**config.mk**
```make
export PLATFORM = ihp-sg13g2
export DESIGN_NAME = dunit_dump_tx
export DESIGN_NICKNAME = d
export VERILOG_FILES = /design/src/rtl/dunit_dump_tx.sv
export SDC_FILE = /design/constraint.sdc
export NUM_CORES = 1
export LEC_CHECK = 0
export ABC_AREA = 1
export BUFFER_PORTS_ARGS = -buffer_cell sg13g2_buf_2
export CAP_MARGIN = 20
export CORE_MARGIN = 20
export CORE_UTILIZATION = 54
export DETAILED_ROUTE_END_ITERATION = 10
export PLACE_DENSITY = 0.83
export SETUP_SLACK_MARGIN = 0.5
export SYNTH_ARGS = -nofsm -noshare
export SYNTH_HDL_FRONTEND = slang
export SYNTH_SLANG_ARGS = --single-unit
```
**constraint.sdc**
```tcl
create_clock -name i_clk -period 1.53 [get_ports i_clk]
set_clock_uncertainty 0.05 [all_clocks]
set_input_delay 0.306 -clock i_clk [delete_from_list [all_inputs] [get_ports i_clk]]
set_output_delay 0.306 -clock i_clk [all_outputs]
set_load 0.03 [all_outputs]
```
**src/rtl/dunit_dump_tx.sv**
```systemverilog
// dunit_dump_tx: dumps register file then data memory as a HEADER/words/TRAILER byte stream to a UART TX
module dunit_dump_tx #(
  parameter int NB_REG = 32,
  parameter int NB_BYTE = 8,
  parameter int N_REGS = 32,
  parameter int N_MEM_WORDS = 32,
  parameter logic [NB_BYTE-1:0] HEADER = 8'hA5,
  parameter logic [NB_BYTE-1:0] TRAILER = 8'h5A
) (
  input  logic              i_clk,
  input  logic              i_reset,
  input  logic              i_start,
  input  logic [NB_REG-1:0] i_reg_data,
  input  logic [NB_REG-1:0] i_mem_data,
  input  logic              i_tx_done,
  output logic [NB_REG-1:0] o_addr,
  output logic [NB_BYTE-1:0] o_tx_data,
  output logic              o_tx_start,
  output logic              o_busy,
  output logic              o_done
);
  localparam int NBYTES = NB_REG / NB_BYTE;
  localparam int BW = NBYTES > 1 ? $clog2(NBYTES) : 1;
  localparam int NMAX = N_REGS > N_MEM_WORDS ? N_REGS : N_MEM_WORDS;
  localparam int IW = NMAX > 1 ? $clog2(NMAX) : 1;
  typedef enum logic [2:0] {IDLE, SEND, WAIT, NEXT, ADDR, SETTLE, LATCH, DONE} state_t;
  typedef enum logic [1:0] {HDR, REG, MEM, TRL} phase_t;
  state_t state_q;
  phase_t phase_q;
  logic [NB_REG-1:0] sr_q, addr_q;
  logic [BW-1:0] byte_q;
  logic [IW-1:0] idx_q;
  logic [NB_BYTE-1:0] tx_data_q;
  logic tx_start_q, busy_q, done_q;
  assign o_addr = addr_q;
  assign o_tx_data = tx_data_q;
  assign o_tx_start = tx_start_q;
  assign o_busy = busy_q;
  assign o_done = done_q;
  always_ff @(posedge i_clk) begin
    if (i_reset) begin
      state_q <= IDLE;
      phase_q <= HDR;
      sr_q <= '0;
      addr_q <= '0;
      byte_q <= '0;
      idx_q <= '0;
      tx_data_q <= '0;
      tx_start_q <= 1'b0;
      busy_q <= 1'b0;
      done_q <= 1'b0;
    end else begin
      case (state_q)
        IDLE: if (i_start) begin
          busy_q <= 1'b1;
          phase_q <= HDR;
          sr_q <= NB_REG'(HEADER) << (NB_REG - NB_BYTE);
          state_q <= SEND;
        end
        SEND: begin
          tx_data_q <= sr_q[NB_REG-1 -: NB_BYTE];
          tx_start_q <= 1'b1;
          state_q <= WAIT;
        end
        // a done coinciding with our own start pulse belongs to no byte of ours
        WAIT: begin
          tx_start_q <= 1'b0;
          if (i_tx_done && !tx_start_q) state_q <= NEXT;
        end
        NEXT: begin
          if (phase_q == HDR) begin
            phase_q <= REG;
            idx_q <= '0;
            byte_q <= '0;
            state_q <= ADDR;
          end else if (phase_q == TRL) begin
            done_q <= 1'b1;
            state_q <= DONE;
          end else if (byte_q != BW'(NBYTES - 1)) begin
            sr_q <= sr_q << NB_BYTE;
            byte_q <= byte_q + BW'(1);
            state_q <= SEND;
          end else begin
            byte_q <= '0;
            if (phase_q == REG && idx_q == IW'(N_REGS - 1)) begin
              phase_q <= MEM;
              idx_q <= '0;
              state_q <= ADDR;
            end else if (phase_q == MEM && idx_q == IW'(N_MEM_WORDS - 1)) begin
              phase_q <= TRL;
              sr_q <= NB_REG'(TRAILER) << (NB_REG - NB_BYTE);
              state_q <= SEND;
            end else begin
              idx_q <= idx_q + IW'(1);
              state_q <= ADDR;
            end
          end
        end
        ADDR: begin
          addr_q <= NB_REG'(idx_q);
          state_q <= SETTLE;
        end
        SETTLE: state_q <= LATCH;
        LATCH: begin
          sr_q <= phase_q == MEM ? i_mem_data : i_reg_data;
          byte_q <= '0;
          state_q <= SEND;
        end
        DONE: begin
          done_q <= 1'b0;
          busy_q <= 1'b0;
          state_q <= IDLE;
        end
        default: state_q <= IDLE;
      endcase
    end
  end
endmodule

```
# == Word level (Yosys, flattened, before mapping) ==
# Cells that the tools add are included.
# totals
reg_bits,60
# op_classes
n_eq_ne,25
addsub,2
n_reduce_logical,19
muxes,38
# ops
operator,count
$mux W32,7
$pmux W32 S3,1
$mux W5,5
$pmux W3 S8,1
$mux W3,7
$mux W2,9
$ne A2 B2 Y1 const B,8
$ne A3 B3 Y1 const B,5
$eq A3 B3 Y1 const B,4
$reduce_bool A2 Y1,5
$pmux W2 S2,2
$eq A3 B2 Y1 const B,2
$pmux W1 S2,3
$reduce_and A2 Y1,3
$reduce_and A6 Y1,1
$add A5 B1 Y5 const B,1
$eq A5 B5 Y1 const B,1
$reduce_and A5 Y1,1
$eq A2 B2 Y1 const B,2
$ne A4 B4 Y1 const B,1
$reduce_and A4 Y1,1
$eq A3 B1 Y1 const B,1
$logic_and A1 B1 Y1,3
$logic_not A3 Y1,1
7 further kinds,9

# == Logic depth before layout (Yosys ltp) ==
# Gate-level depths: netlist of run 1.
# logic_depth
word_depth,8
depth_mapped,13
ltp_nobuf,10

# == Worst setup path after synthesis of run 1 ==
# No wires, ideal clock.
# synth_path
kind,flip-flop to flip-flop
start,register state_q[1]
end,register sr_q[24]
n_path_buf,4
required_time_ps,1361
path_stages_with_launch,13
slack_ps,256
arrival_time_ps,1105
synth_period_minus_slack_ps,1274
setup_time_ps,119
path_cell_list,dfrbpq_1 buf_8 nand3_1 buf_8 nand2_2 nand3_1 nand2_2 buf_8 nand2_2 inv_8 buf_16 nor2_2 nor2_2
# synth_via
elab_chain_len,3
elab_cells_between_ends,11
classes_between,eq/ne: 7; mux: 1; reduce/logical: 3
# synth_rtl
element,line_no,source
"start, declared",28,state_t state_q;
"start signal, assigned",42,state_q <= IDLE;
"start signal, assigned",58,state_q <= SEND;
"start signal, assigned",63,state_q <= WAIT;
$eq A3 B2 Y1 (tied with other cells),53,case (state_q)
$ne A3 B3 Y1 (no line) (tied with other cells),n/a,
$reduce_and A6 Y1 (no line),n/a,
"end signal, assigned",57,sr_q <= NB_REG'(HEADER) << (NB_REG - NB_BYTE);
"end signal, assigned",80,sr_q <= sr_q << NB_BYTE;
"end signal, assigned",91,sr_q <= NB_REG'(TRAILER) << (NB_REG - NB_BYTE);
"end, declared",30,"logic [NB_REG-1:0] sr_q, addr_q;"
# Several ways; a longest one is shown, not always the timed one.
# A chain may end at the register's enable or synchronous reset.

# == Worst setup path in the final report of run 1 ==
# layout_path
start,register state_q[2]
end,register sr_q[26]
# The elaborated chain is that of the path after synthesis.

==> results of run 1 <==
final timing paths:
path	from	depth (start not counted)	to
worst max-delay path	state_q[2]	10	sr_q[26]
worst min-delay path	i_start	5	o_busy
worst max register to register	state_q[2]	10	sr_q[26]
worst min register to register	sr_q[13]	2	sr_q[13]
cell type report:
class	count	area, um^2
Fill cell	489	2610
Multi-Input combinational cell	343	3290
Tie cell	87	631
Timing Repair Buffer	180	2020
Clock inverter	4	21.8
Clock buffer	28	472
Sequential cell	60	2970
Inverter	55	357
what timing repair did:
item                                    CTS  global route
setup buffers                            32            19
hold buffers                              0             0
endpoints found under the setup margin   52            70
pin swaps                                38            23
gates resized for setup                  77            76
sequential cells by signal (all words and copies together), names as in the netlist:
signal and flops:
sr_q 32, o_done 1, o_tx_start 1, o_tx_data 8, idx_q 5, state_q 3, o_addr 5, byte_q 2
o_busy 1, phase_q 2
routing by layer:
metal   global-route usage, %  share of wire, %  up-vias
Metal2                   25.1                52     1871
Metal3                   14.4                40      233
Metal4                  0.682               8.0        0
Metal1                      -                 -     2067
Metal5                      0                 0        -
cell usage in the layout, fill, tap and decap left out, types with 3 or more instances in the layout:
cell	instances
inv_2	6
a21oi_1	48
nand2_2	29
inv_1	47
nor2_1	22
nand2_1	36
buf_4	8
inv_4	4
tielo	27
nor3_1	8
a21oi_2	12
o21ai_1	17
nor2_2	55
buf_1	69
a22oi_1	20
dfrbpq_2	16
tiehi	60
nand2b_1	44
buf_8	40
buf_2	88
dfrbpq_1	44
nand3_1	46
buf_16	3
cell families (layout without fill, tap and decap cells):
kind of cell,after synthesis,count (layout)
AND/OR/NAND/NOR,245,245
buffers and inverters,111,267
AO/OA/AOI/OAI,98,98
flip-flops,60,60
other,2,87
cell usage after synthesis (all sizes together):
master  count
nor2       77
nand2      65
a21oi      60
dfrbpq     60
buf        56
inv        55
nand3      46
nand2b     44
a22oi      20
o21ai      17
nor3       10
nand4       2
a21o        1
nor2b       1
tiehi       1
tielo       1
power breakdown:
group	switching (uW)	internal, uW	total (uW)
sequential	111	2420	2530
combinational	747	586	1330
clock	489	875	1360
total	1350	3880	5230
metrics by stage:
step / hold WS, ns / worst slack, ns / utilization [%]
floorplan: 0.230 / 0.283 / -
global placement: 0.223 / 0.185 / 65.6
detailed placement: 0.228 / 0.112 / 65.6
CTS: 0.162 / 0.280 / 74.5
global route: 0.174 / 0.112 / 78.9
finish: 0.187 / 0.212 / 78.9
worst reg2reg max path: cells and delay by family, from the launching register on:
family | cells | stage delay [ns]
DFF | 1 | 0.21
buffers and inverters | 3 | 0.28
and+or+nand+nor | 7 | 0.66
==> summary.md, run 1 <==
| Metric | Value |
|---|---|
| Actual slew at the worst max-slew pin | `~0.24 ns` |
| Fmax | `~760 MHz` |
| Cells along the critical path | `inv_4 > buf_1 > nand3_1 > nand2_2 > nand3_1 > nand2_2 > buf_1 > nand3_1 > nand2_2 > nor2_2` |
| Mapped Area | `between 6000 and 7000 um^2` |
| Area contributors post-synth | `dfrbpq_1, a21oi_1, nor2_2, nand2_1, nand3_1` |
| Peak VDD IR | `about 8.3 mV` |
| TritonCTS clock tree | `built` |
| Cells after synthesis | `between 500 and 600` |
| Portion of netlist area occupied by mux cells | `0%` |
| Compound-Gate Fraction of Synth Area | `13.4%` |
| Drt wl/cell | `between 20 and 25 um` |
| P&R area growth vs syn | `41.1%` |
| Final setup vio count | `0` |
| I/O Buffers | `83` |
| Clock transition at path regs | `around 0.030 ns` |
| Post-layout minimum cycle time | `between 1 and 1.5 ns` |
| Finished layout cell area | `9760 um^2` |
| Cell family with most CP delay | `simple AND/OR/NAND/NOR gates` |
| Max clock buf depth | `2` |
| Max Slew Vio Count | `0` |
| TritonCTS Sinks | `60` |
| #FFs+latches synth | `60` |
| CP Capture Type | `register` |
| Gpl congestion | `about 0.60` |
| Final hold vios | `0` |
| Max FO, Critical Path | `7` |
| Core Area | `~12000 um^2` |
| Max cap viols | `0` |
| Clk root buf | `buf_4` |
| TNS Setup | `0 ns` |
| Max-slew headroom | `about nine tenths` |
| Failing checks | `max-fanout violations` |
| Critical Path AT | `1.49 ns` |
| Post-synthesis simple-gate area fraction | `31.0%` |
| First-pass GRT wire length | `25.7 mm` |
| Post-synthesis cell type with the largest combined area | `dfrbpq_1` |
| Die area | `between 20000 and 25000 um^2` |
| H-tree Lvls | `4` |
| Clock Latency Late Sink | `approximately 0.33 ns` |
| Largest net degree at the start of global routing | `17` |
| CP Class | `register to register` |
| RSZ-0062 raised after global routing | `yes` |
| Largest family of logic cells by synthesized area | `simple AND/OR/NAND/NOR gates` |
| Fraction of layout cells with a size suffix above 1 | `between 30% and 40%` |
| Placed Area | `8110 um^2` |
| Max-fanout violation count | `1` |
| Gr ovfl total | `0` |
| Fin nets | `between 800 and 900` |
| Crit share post-route | `a little under nine tenths` |
| Syn Area/Cell | `approximately 13 um^2` |
| CP max stage delay | `around 0.21 ns` |
| Metal3 WL | `roughly 7.2 mm` |
| P_leak | `around 0.25 uW` |
| Routed vias | `between 4000 and 5000` |
| Detailed Place HPWL | `roughly 12 mm` |
| Starting Density | `a little under three fifths` |
| DIE HEIGHT | `roughly 150 um` |
| DRC viols | `0` |
| Ys Warns | `1` |
| Final std cells w/o fill | `roughly 760` |
| GRT Total Usage | `~9.7%` |
| Power density cells | `536 nW/um^2` |
| Unique masters post-synth | `24` |
| Outcome | `finished with violations` |
| Row Count | `29` |
| Die W | `153 um` |
| ANT cells | `0` |
| Metal4 wire length | `roughly 1.4 mm` |
| Drt first-iter violations | `around 380` |
| Vias in the first global route | `4015` |
| I/O pins | `approximately 110` |
| Placed cell count | `between 600 and 700` |
| Cts bufs inserted | `17` |
| Tot Pwr | `~5200 uW` |
| Routed vias/inst | `about 5.5` |
| Drt first pass iters | `5` |
| Metal2 Wirelength | `9.48 mm` |
| Final ANT Viol Nets | `0` |
| # Taps | `0` |
| Buffers and inverters on the worst path | `3` |
| R2R setup slack | `approximately 0.21 ns` |
| Sequential element share of the synthesized area | `a little over two fifths` |
| Synth top area share | `42.5%` |
| Hold Path Class | `input pin to register` |
| Crit-path slowest cell | `dfrbpq_2` |
| Antenna violations before repair | `0` |
| XOR/XNOR Fraction of Synth Area | `0%` |
| WP data required | `~1.7 ns` |
| Startpoint types | `register` |
| Total Wirelength | `roughly 18 mm` |
Power figures use the tool's default switching activity.
==> inputs of run 2 (changes only) <==
- BUFFER_PORTS_ARGS: -buffer_cell sg13g2_buf_2 -> -buffer_cell sg13g2_buf_1
==> run 2 against run 1 <==
The run still ends with max-fanout violations unresolved. Global-route usage down 0.21 points. Final area down 1.9%. Highest routed layer is now Metal5. Non-clock buffer count down 6. Sequential power about the same. Wire length down 3.0%. Utilization down 1.5 points. Largest cell class unchanged.
==> summary.md, run 2 (synthesis results as in run 1) <==
| Metric | Value |
|---|---|
| Outcome | `finished with violations` |
| Failing checks | `max-fanout violations` |
| CP Capture Type | `register` |
| R2R Path Start | `state_q[0]` |
| Drt first-iter violations | `322 (-15%)` |
| Peak VDD IR | `12.3 mV (+49%)` |
| Final hold vios | `0 (unchanged)` |
| P&R area growth vs syn | `38.4%` |
| Max-slew headroom | `90.6% (+0.19 points)` |
| Routed vias/inst | `5.41 (-1.8%)` |
| Vias in the first global route | `3835 (-4.5%)` |
| Most frequent CP cell | `buf_8` |
| Core Area | `12400 um^2 (unchanged)` |
| I/O Buffers | `83 (unchanged)` |
| Fin nets | `806 (-0.74%)` |
| TritonCTS clock tree | `built` |
| Startpoint types | `register` |
| Die area | `23500 um^2 (unchanged)` |
| P_leak | `0.249 uW (+0.42%)` |
| Total Wirelength | `17.6 mm (-3.0%)` |
| Gr ovfl total | `0 (unchanged)` |
| TritonCTS Sinks | `60 (unchanged)` |
| Final ANT Viol Nets | `0 (unchanged)` |
| DIE HEIGHT | `153 um (unchanged)` |
| Final setup vio count | `0 (unchanged)` |
| Final critical-path setup slack | `0.210 ns (-0.00170 ns)` |
| Buffers and inverters on the worst path | `4 (+1)` |
| Detailed Place HPWL | `12.1 mm (+1.3%)` |
| Sequential cell fraction of total power | `48.1% (-0.3 points)` |
| Fillers | `524 (+7.2%)` |
| WP data required | `1.69 ns (about the same)` |
| RSZ-0062 raised after global routing | `yes` |
| Gate power share | `26.0% (+0.5 points)` |
| Largest register by flop count | `sr_q` |
| TNS Setup | `0 ns (unchanged)` |
| Fmax | `758 MHz (-0.13%)` |
| Sw Pwr | `1360 uW (+0.99%)` |
| Cell family with most CP delay | `simple AND/OR/NAND/NOR gates` |
| Max FFs per register | `32 (unchanged)` |
| Int Pwr | `3900 uW (+0.40%)` |
| Hold-fix buffers, CTS | `0 (unchanged)` |
| Hold Path Class | `input pin to register` |
| Cts bufs inserted | `17 (unchanged)` |
| Drt first pass iters | `5 (unchanged)` |
| Final std cells w/o fill | `751 (-0.79%)` |
| CP max stage delay | `0.22 ns (about the same)` |
| H-tree Lvls | `4 (unchanged)` |
| Drt wl/cell | `23.4 um (-2.3%)` |
| Clock transition at path regs | `0.03 ns (about the same)` |
| Cells along the critical path | `nand3_1 > buf_8 > buf_8 > nor2_2 > buf_2 > buf_8 > a22oi_1 > nand3_1 > nand2_1 > nor2_2` |
| GRT Total Usage | `9.48% (-0.21 points)` |
| DRC viols | `0 (unchanged)` |
| Largest net degree at the start of global routing | `17 (unchanged)` |
| Place WS | `0.0587 ns (-0.0532 ns)` |
| Critical Path AT | `1.48 ns (about the same)` |
| Max FO, Critical Path | `7 (unchanged)` |
| CP Launch Point | `state_q[0]` |
| Max cap viols | `0 (unchanged)` |
| Placed cell count | `674 (unchanged)` |
| # Taps | `0 (unchanged)` |
| First-pass GRT wire length | `25.1 mm (-2.4%)` |
| Max clock buf depth | `2 (unchanged)` |
| Gpl congestion | `0.590 (-0.87%)` |
| Worst hold start | `i_start` |
| Clk root buf | `buf_4` |
| Row Count | `29 (unchanged)` |
| Footprint of the multi-input gates | `3290 um^2 (+0.22%)` |
| Crit share post-route | `86.2% (+0.11 points)` |
| Die W | `153 um (unchanged)` |
| Routed vias | `4064 (-2.6%)` |
| Actual slew at the worst max-slew pin | `0.235 ns (-0.00470 ns)` |
| Commonest cells after routing, fill and taps aside | `buf_1, tiehi, nor2_2` |
| Max Slew Vio Count | `0 (unchanged)` |
| Max-fanout violation count | `1 (unchanged)` |
| CP Class | `register to register` |
| Switching Fraction | `25.9% (+0.11 points)` |
| Antenna violations before repair | `0 (unchanged)` |
| ANT cells | `0 (unchanged)` |
| Most common cell after layout, fill and taps aside | `buf_1` |
| I/O pins | `111 (unchanged)` |
| Crit-path slowest cell | `dfrbpq_2` |
| Post-layout minimum cycle time | `1.32 ns (+0.00170 ns)` |
| Fraction of layout cells with a size suffix above 1 | `26.5% (-8.6 points)` |
| Seq. cell area | `2960 um^2 (-0.12%)` |
| Power density cells | `549 nW/um^2 (+2.5%)` |
| Clock share of power | `26.0% (about the same)` |
| Starting Density | `56.0% (unchanged)` |
| Clock Latency Late Sink | `0.34 ns (about the same)` |
-- run 2: area by class of cell --
cell class | count | share of cell area (%)
flip-flops and latches | 60 | 31.0
inverters | 55 | 3.68
tie cells | 87 | 6.59
multi-input cells | 343 | 34.4
clock buffers | 28 | 4.93
repair buffers | 174 | 19.2
clock inverters | 4 | 0.227
-- run 2: power by group through the flow --
stage | combinational, uW | clock, uW | sequential [uW]
6_report | 1370 | 1370 | 2530
5_1_grt | 1470 | 1460 | 2540
4_1_cts | 1200 | 1370 | 2510
3_5_place_dp | 948 | 0 | 2520
3_3_place_gp | 916 | 0 | 2520
2_1_floorplan | 778 | 0 | 2550
-- run 2: per-stage QoR --
stage / hold WS [ns] / power (uW) / utilization, % / cell area (um^2)
3_3_place_gp: 0.223 / 3430 / 64.2 / 7930
5_1_grt: 0.159 / 5470 / 77.4 / 9570
4_1_cts: 0.158 / 5080 / 73.3 / 9060
6_report: 0.167 / 5260 / 77.4 / 9570
3_5_place_dp: 0.228 / 3470 / 64.2 / 7930
2_1_floorplan: 0.230 / 3320 / - / 7540
-- run 2: per-layer routing --
layer / track usage [%] / up-vias / wire length (um)
Metal1: - / 2061 / -
Metal2: 25.7 / 1789 / 9600
Metal3: 13.5 / 210 / 6730
Metal4: 0.253 / 4 / 1240
Metal5: 0 / - / 24
-- run 2: worst min-delay path, delay by kind of cell --
family / cells / cell delay [ns]
buffers and inverters: 2 / 0.10
and+or+nand+nor: 2 / 0.07
AOI/OAI and AO/OA: 1 / 0.04
-- run 2: path summary, 6_finish.rpt --
| path | endpoint | slack, ns | cells after the start |
|---|---|---|---|
| setup / recovery | sr_q[13] | 0.21 | 10 |
| hold / removal | o_busy | 0.17 | 5 |
| setup reg to reg | sr_q[13] | 0.21 | 10 |
| hold reg to reg | o_tx_data[6] | 0.25 | 2 |
-- run 2: timing repair --
action | 4_1_cts | 5_1_grt
setup endpoints to repair | 66 | 64
setup buffers | 29 | 16
endpoints found under the hold margin | 0 | 0
pin swaps | 49 | 51
gates resized for setup | 99 | 75
==> inputs of run 3 (changes only) <==
==> constraint.sdc (replaced) <==
create_clock -name i_clk -period 1.53 [get_ports i_clk]
set_clock_uncertainty 0.05 [all_clocks]
set_input_delay 0.2295 -clock i_clk [delete_from_list [all_inputs] [get_ports i_clk]]
set_output_delay 0.2295 -clock i_clk [all_outputs]
set_load 0.03 [all_outputs]
==> run 3 against run 2 <==
The run still ends with max-fanout violations unresolved. Worst hold slack got worse by 0.060 ns. Non-clock buffer count increased by 6. Critical endpoint is now sr_q[18]. Global-route usage decreased by 0.16 points. Maximum frequency decreased by 4.5%. Critical path type unchanged. Largest power group unchanged. Sequential share of layout area increased by 0.35 points. Wire length increased by 0.82%. Setup slack got worse by 0.063 ns. Critical path depth increased by 1. Sequential cell count unchanged. Register-to-register slack got worse by 0.06 ns. Die area unchanged. Final area decreased by 1.5%.
==> summary.md, run 3 (synthesis results as in run 1) <==
| Metric | Value |
|---|---|
| Largest register by flop count | `sr_q` |
| Tot Pwr | `5190 uW (-1.3%)` |
| Fillers | `566 (+8.0%)` |
| Vias in the first global route | `3796 (-1.0%)` |
| Largest net degree at the start of global routing | `17 (unchanged)` |
| Drt wl/cell | `23.4 um (about the same)` |
| Power density cells | `551 nW/um^2 (+0.26%)` |
| Routed vias | `4125 (+1.5%)` |
| Max Slew Vio Count | `0 (unchanged)` |
| First-pass GRT wire length | `24.7 mm (-1.6%)` |
| Footprint of the multi-input gates | `3290 um^2 (about the same)` |
| Detailed Place HPWL | `12.1 mm (+0.58%)` |
| Seq. cell area | `2950 um^2 (-0.43%)` |
| Routed vias/inst | `5.45 (+0.70%)` |
| Crit-path slowest cell | `dfrbpq_2` |
| GRT Total Usage | `9.32% (-0.16 points)` |
| Max clock buf depth | `2 (unchanged)` |
| Cts bufs inserted | `17 (unchanged)` |
| Total Wirelength | `17.7 mm (+0.82%)` |
| CP max stage delay | `0.19 ns (-0.03 ns)` |
| Row Count | `29 (unchanged)` |
| Failing checks | `max-fanout violations` |
| Final hold vios | `0 (unchanged)` |
| Commonest cells after routing, fill and taps aside | `buf_1, tiehi, nor2_2` |
| Max cap viols | `0 (unchanged)` |
| Crit path to | `sr_q[18]` |
| ANT cells | `0 (unchanged)` |
| Max FFs per register | `32 (unchanged)` |
| TritonCTS Sinks | `60 (unchanged)` |
| Clock transition at path regs | `0.03 ns (about the same)` |
| CP Launch Point | `state_q[2]` |
| Fmax | `723 MHz (-4.5%)` |
| Peak VDD IR | `23.1 mV (+87%)` |
| I/O Buffers | `83 (unchanged)` |
| Gpl congestion | `0.602 (+2.1%)` |
| Drt first-iter violations | `355 (+10%)` |
| Most common cell after layout, fill and taps aside | `buf_1` |
| Placed Area | `7950 um^2 (+0.21%)` |
| Max-fanout violation count | `1 (unchanged)` |
| Gr ovfl total | `0 (unchanged)` |
| CP Class | `register to register` |
| P_leak | `0.245 uW (-1.6%)` |
| Actual slew at the worst max-slew pin | `0.248 ns (+0.0135 ns)` |
| Die W | `153 um (unchanged)` |
| Final ANT Viol Nets | `0 (unchanged)` |
| Cells along the critical path | `inv_4 > buf_1 > buf_1 > nand4_1 > nand3_1 > nand2_2 > nand2_2 > inv_8 > buf_16 > nor2_2 > nor2_2` |
| Fin nets | `812 (+0.74%)` |
| Crit share post-route | `90.3% (+4.1 points)` |
| Max-slew headroom | `90.1% (-0.54 points)` |
| Final critical-path setup slack | `0.148 ns (-0.0628 ns)` |
| Die area | `23500 um^2 (unchanged)` |
| I/O pins | `111 (unchanged)` |
| DRC viols | `0 (unchanged)` |
| TNS Setup | `0 ns (unchanged)` |
| Cell family with most CP delay | `simple AND/OR/NAND/NOR gates` |
| H-tree Lvls | `4 (unchanged)` |
| Buffers and inverters on the worst path | `5 (+1)` |
| Fraction of layout cells with a size suffix above 1 | `22.7% (-3.8 points)` |
| R2R setup slack | `0.15 ns (-0.06 ns)` |
| Critical Path AT | `1.55 ns (+0.07 ns)` |
| R2R Path Start | `state_q[2]` |
| Core Area | `12400 um^2 (unchanged)` |
| Antenna violations before repair | `0 (unchanged)` |
| Clk root buf | `buf_4` |
| Starting Density | `56.0% (unchanged)` |
| WP data required | `1.70 ns (about the same)` |
| RSZ-0062 raised after global routing | `yes` |
| Crit. path cell count | `11 (+1)` |
| Finished layout cell area | `9430 um^2 (-1.5%)` |
| Post-layout minimum cycle time | `1.38 ns (+0.0628 ns)` |
| DIE HEIGHT | `153 um (unchanged)` |
| Drt first pass iters | `5 (unchanged)` |
| P&R area growth vs syn | `36.3%` |
| Hold Path Class | `input pin to register` |
| Outcome | `finished with violations` |
| CP Capture Type | `register` |
| Final setup vio count | `0 (unchanged)` |
| Worst r2r path cells | `11 (+1)` |
| Max FO, Critical Path | `6 (-1)` |
| Clock Latency Late Sink | `0.33 ns (about the same)` |
| Startpoint types | `register` |
| Place WS | `0.0677 ns (+0.00897 ns)` |
| Fin util | `76.2% (-1.2 points)` |
| Reg-to-Reg End | `sr_q[18]` |
| TritonCTS clock tree | `built` |
| # Taps | `0 (unchanged)` |
==> run 3: cell count changes in the layout (fill, tap and decap cells not counted), moves of 5 or more <==
cell      change
buf_1        +26
buf_8        -10
dfrbpq_1      +7
dfrbpq_2      -7
buf_2         -6
buf_4         -5
==> run 3: worst reg2reg max path, delay by kind of cell, from the launching register on <==
kind                   cells  stage delay, ns
and+or+nand+nor            6            0.68
DFF                        1            0.19
buffers and inverters      5            0.35
==> run 3: layer usage <==
layer / wire (um) / vias up / global-route usage [%]
Metal5: 0 / - / 0
Metal4: 1380 / 0 / 0.507
Metal3: 6990 / 218 / 13.1
Metal2: 9380 / 1831 / 25.3
Metal1: - / 2076 / -
==> run 3: what timing repair did <==
action / 4_1_cts / 5_1_grt
hold buffers: 0 / 0
setup endpoints to repair: 50 / 54
resized for setup: 60 / 55
pin swaps: 57 / 31
setup buffers: 29 / 23
==> run 3: through the flow <==
step / hold slack [ns] / cells
after global placement: 0.222 / 673
after detailed placement: 0.226 / 673
after floorplan: 0.230 / 601
after global routing: 0.102 / 757
final: 0.107 / 757
after CTS: 0.0920 / 734
==> run 3: how the worst min path moves through the flow <==
| stage | from | endpoint | depth (start not counted) |
|---|---|---|---|
| 2_1_floorplan | sr_q[0] | sr_q[0] | 2 |
| 3_3_place_gp | o_tx_data[7] | o_tx_data[7] | 2 |
| 3_5_place_dp | o_tx_data[5] | o_tx_data[5] | 2 |
| 4_1_cts | i_start | o_busy | 5 |
| 5_1_grt | i_start | o_busy | 5 |
| 6_report | i_start | o_busy | 5 |
==> run 3: power by group <==
part	total, uW	switching (uW)	internal [uW]
Sequential	2520	103	2420
Combinational	1310	756	556
Clock	1360	486	875
==> run 3: area by class of cell <==
type                    instances  area share [%]
inverters                      55            3.66
flip-flops and latches         60            31.3
repair buffers                180            18.1
clock buffers                  28            5.00
tie cells                      87            6.70
multi-input cells             343            34.9
clock inverters                 4           0.231
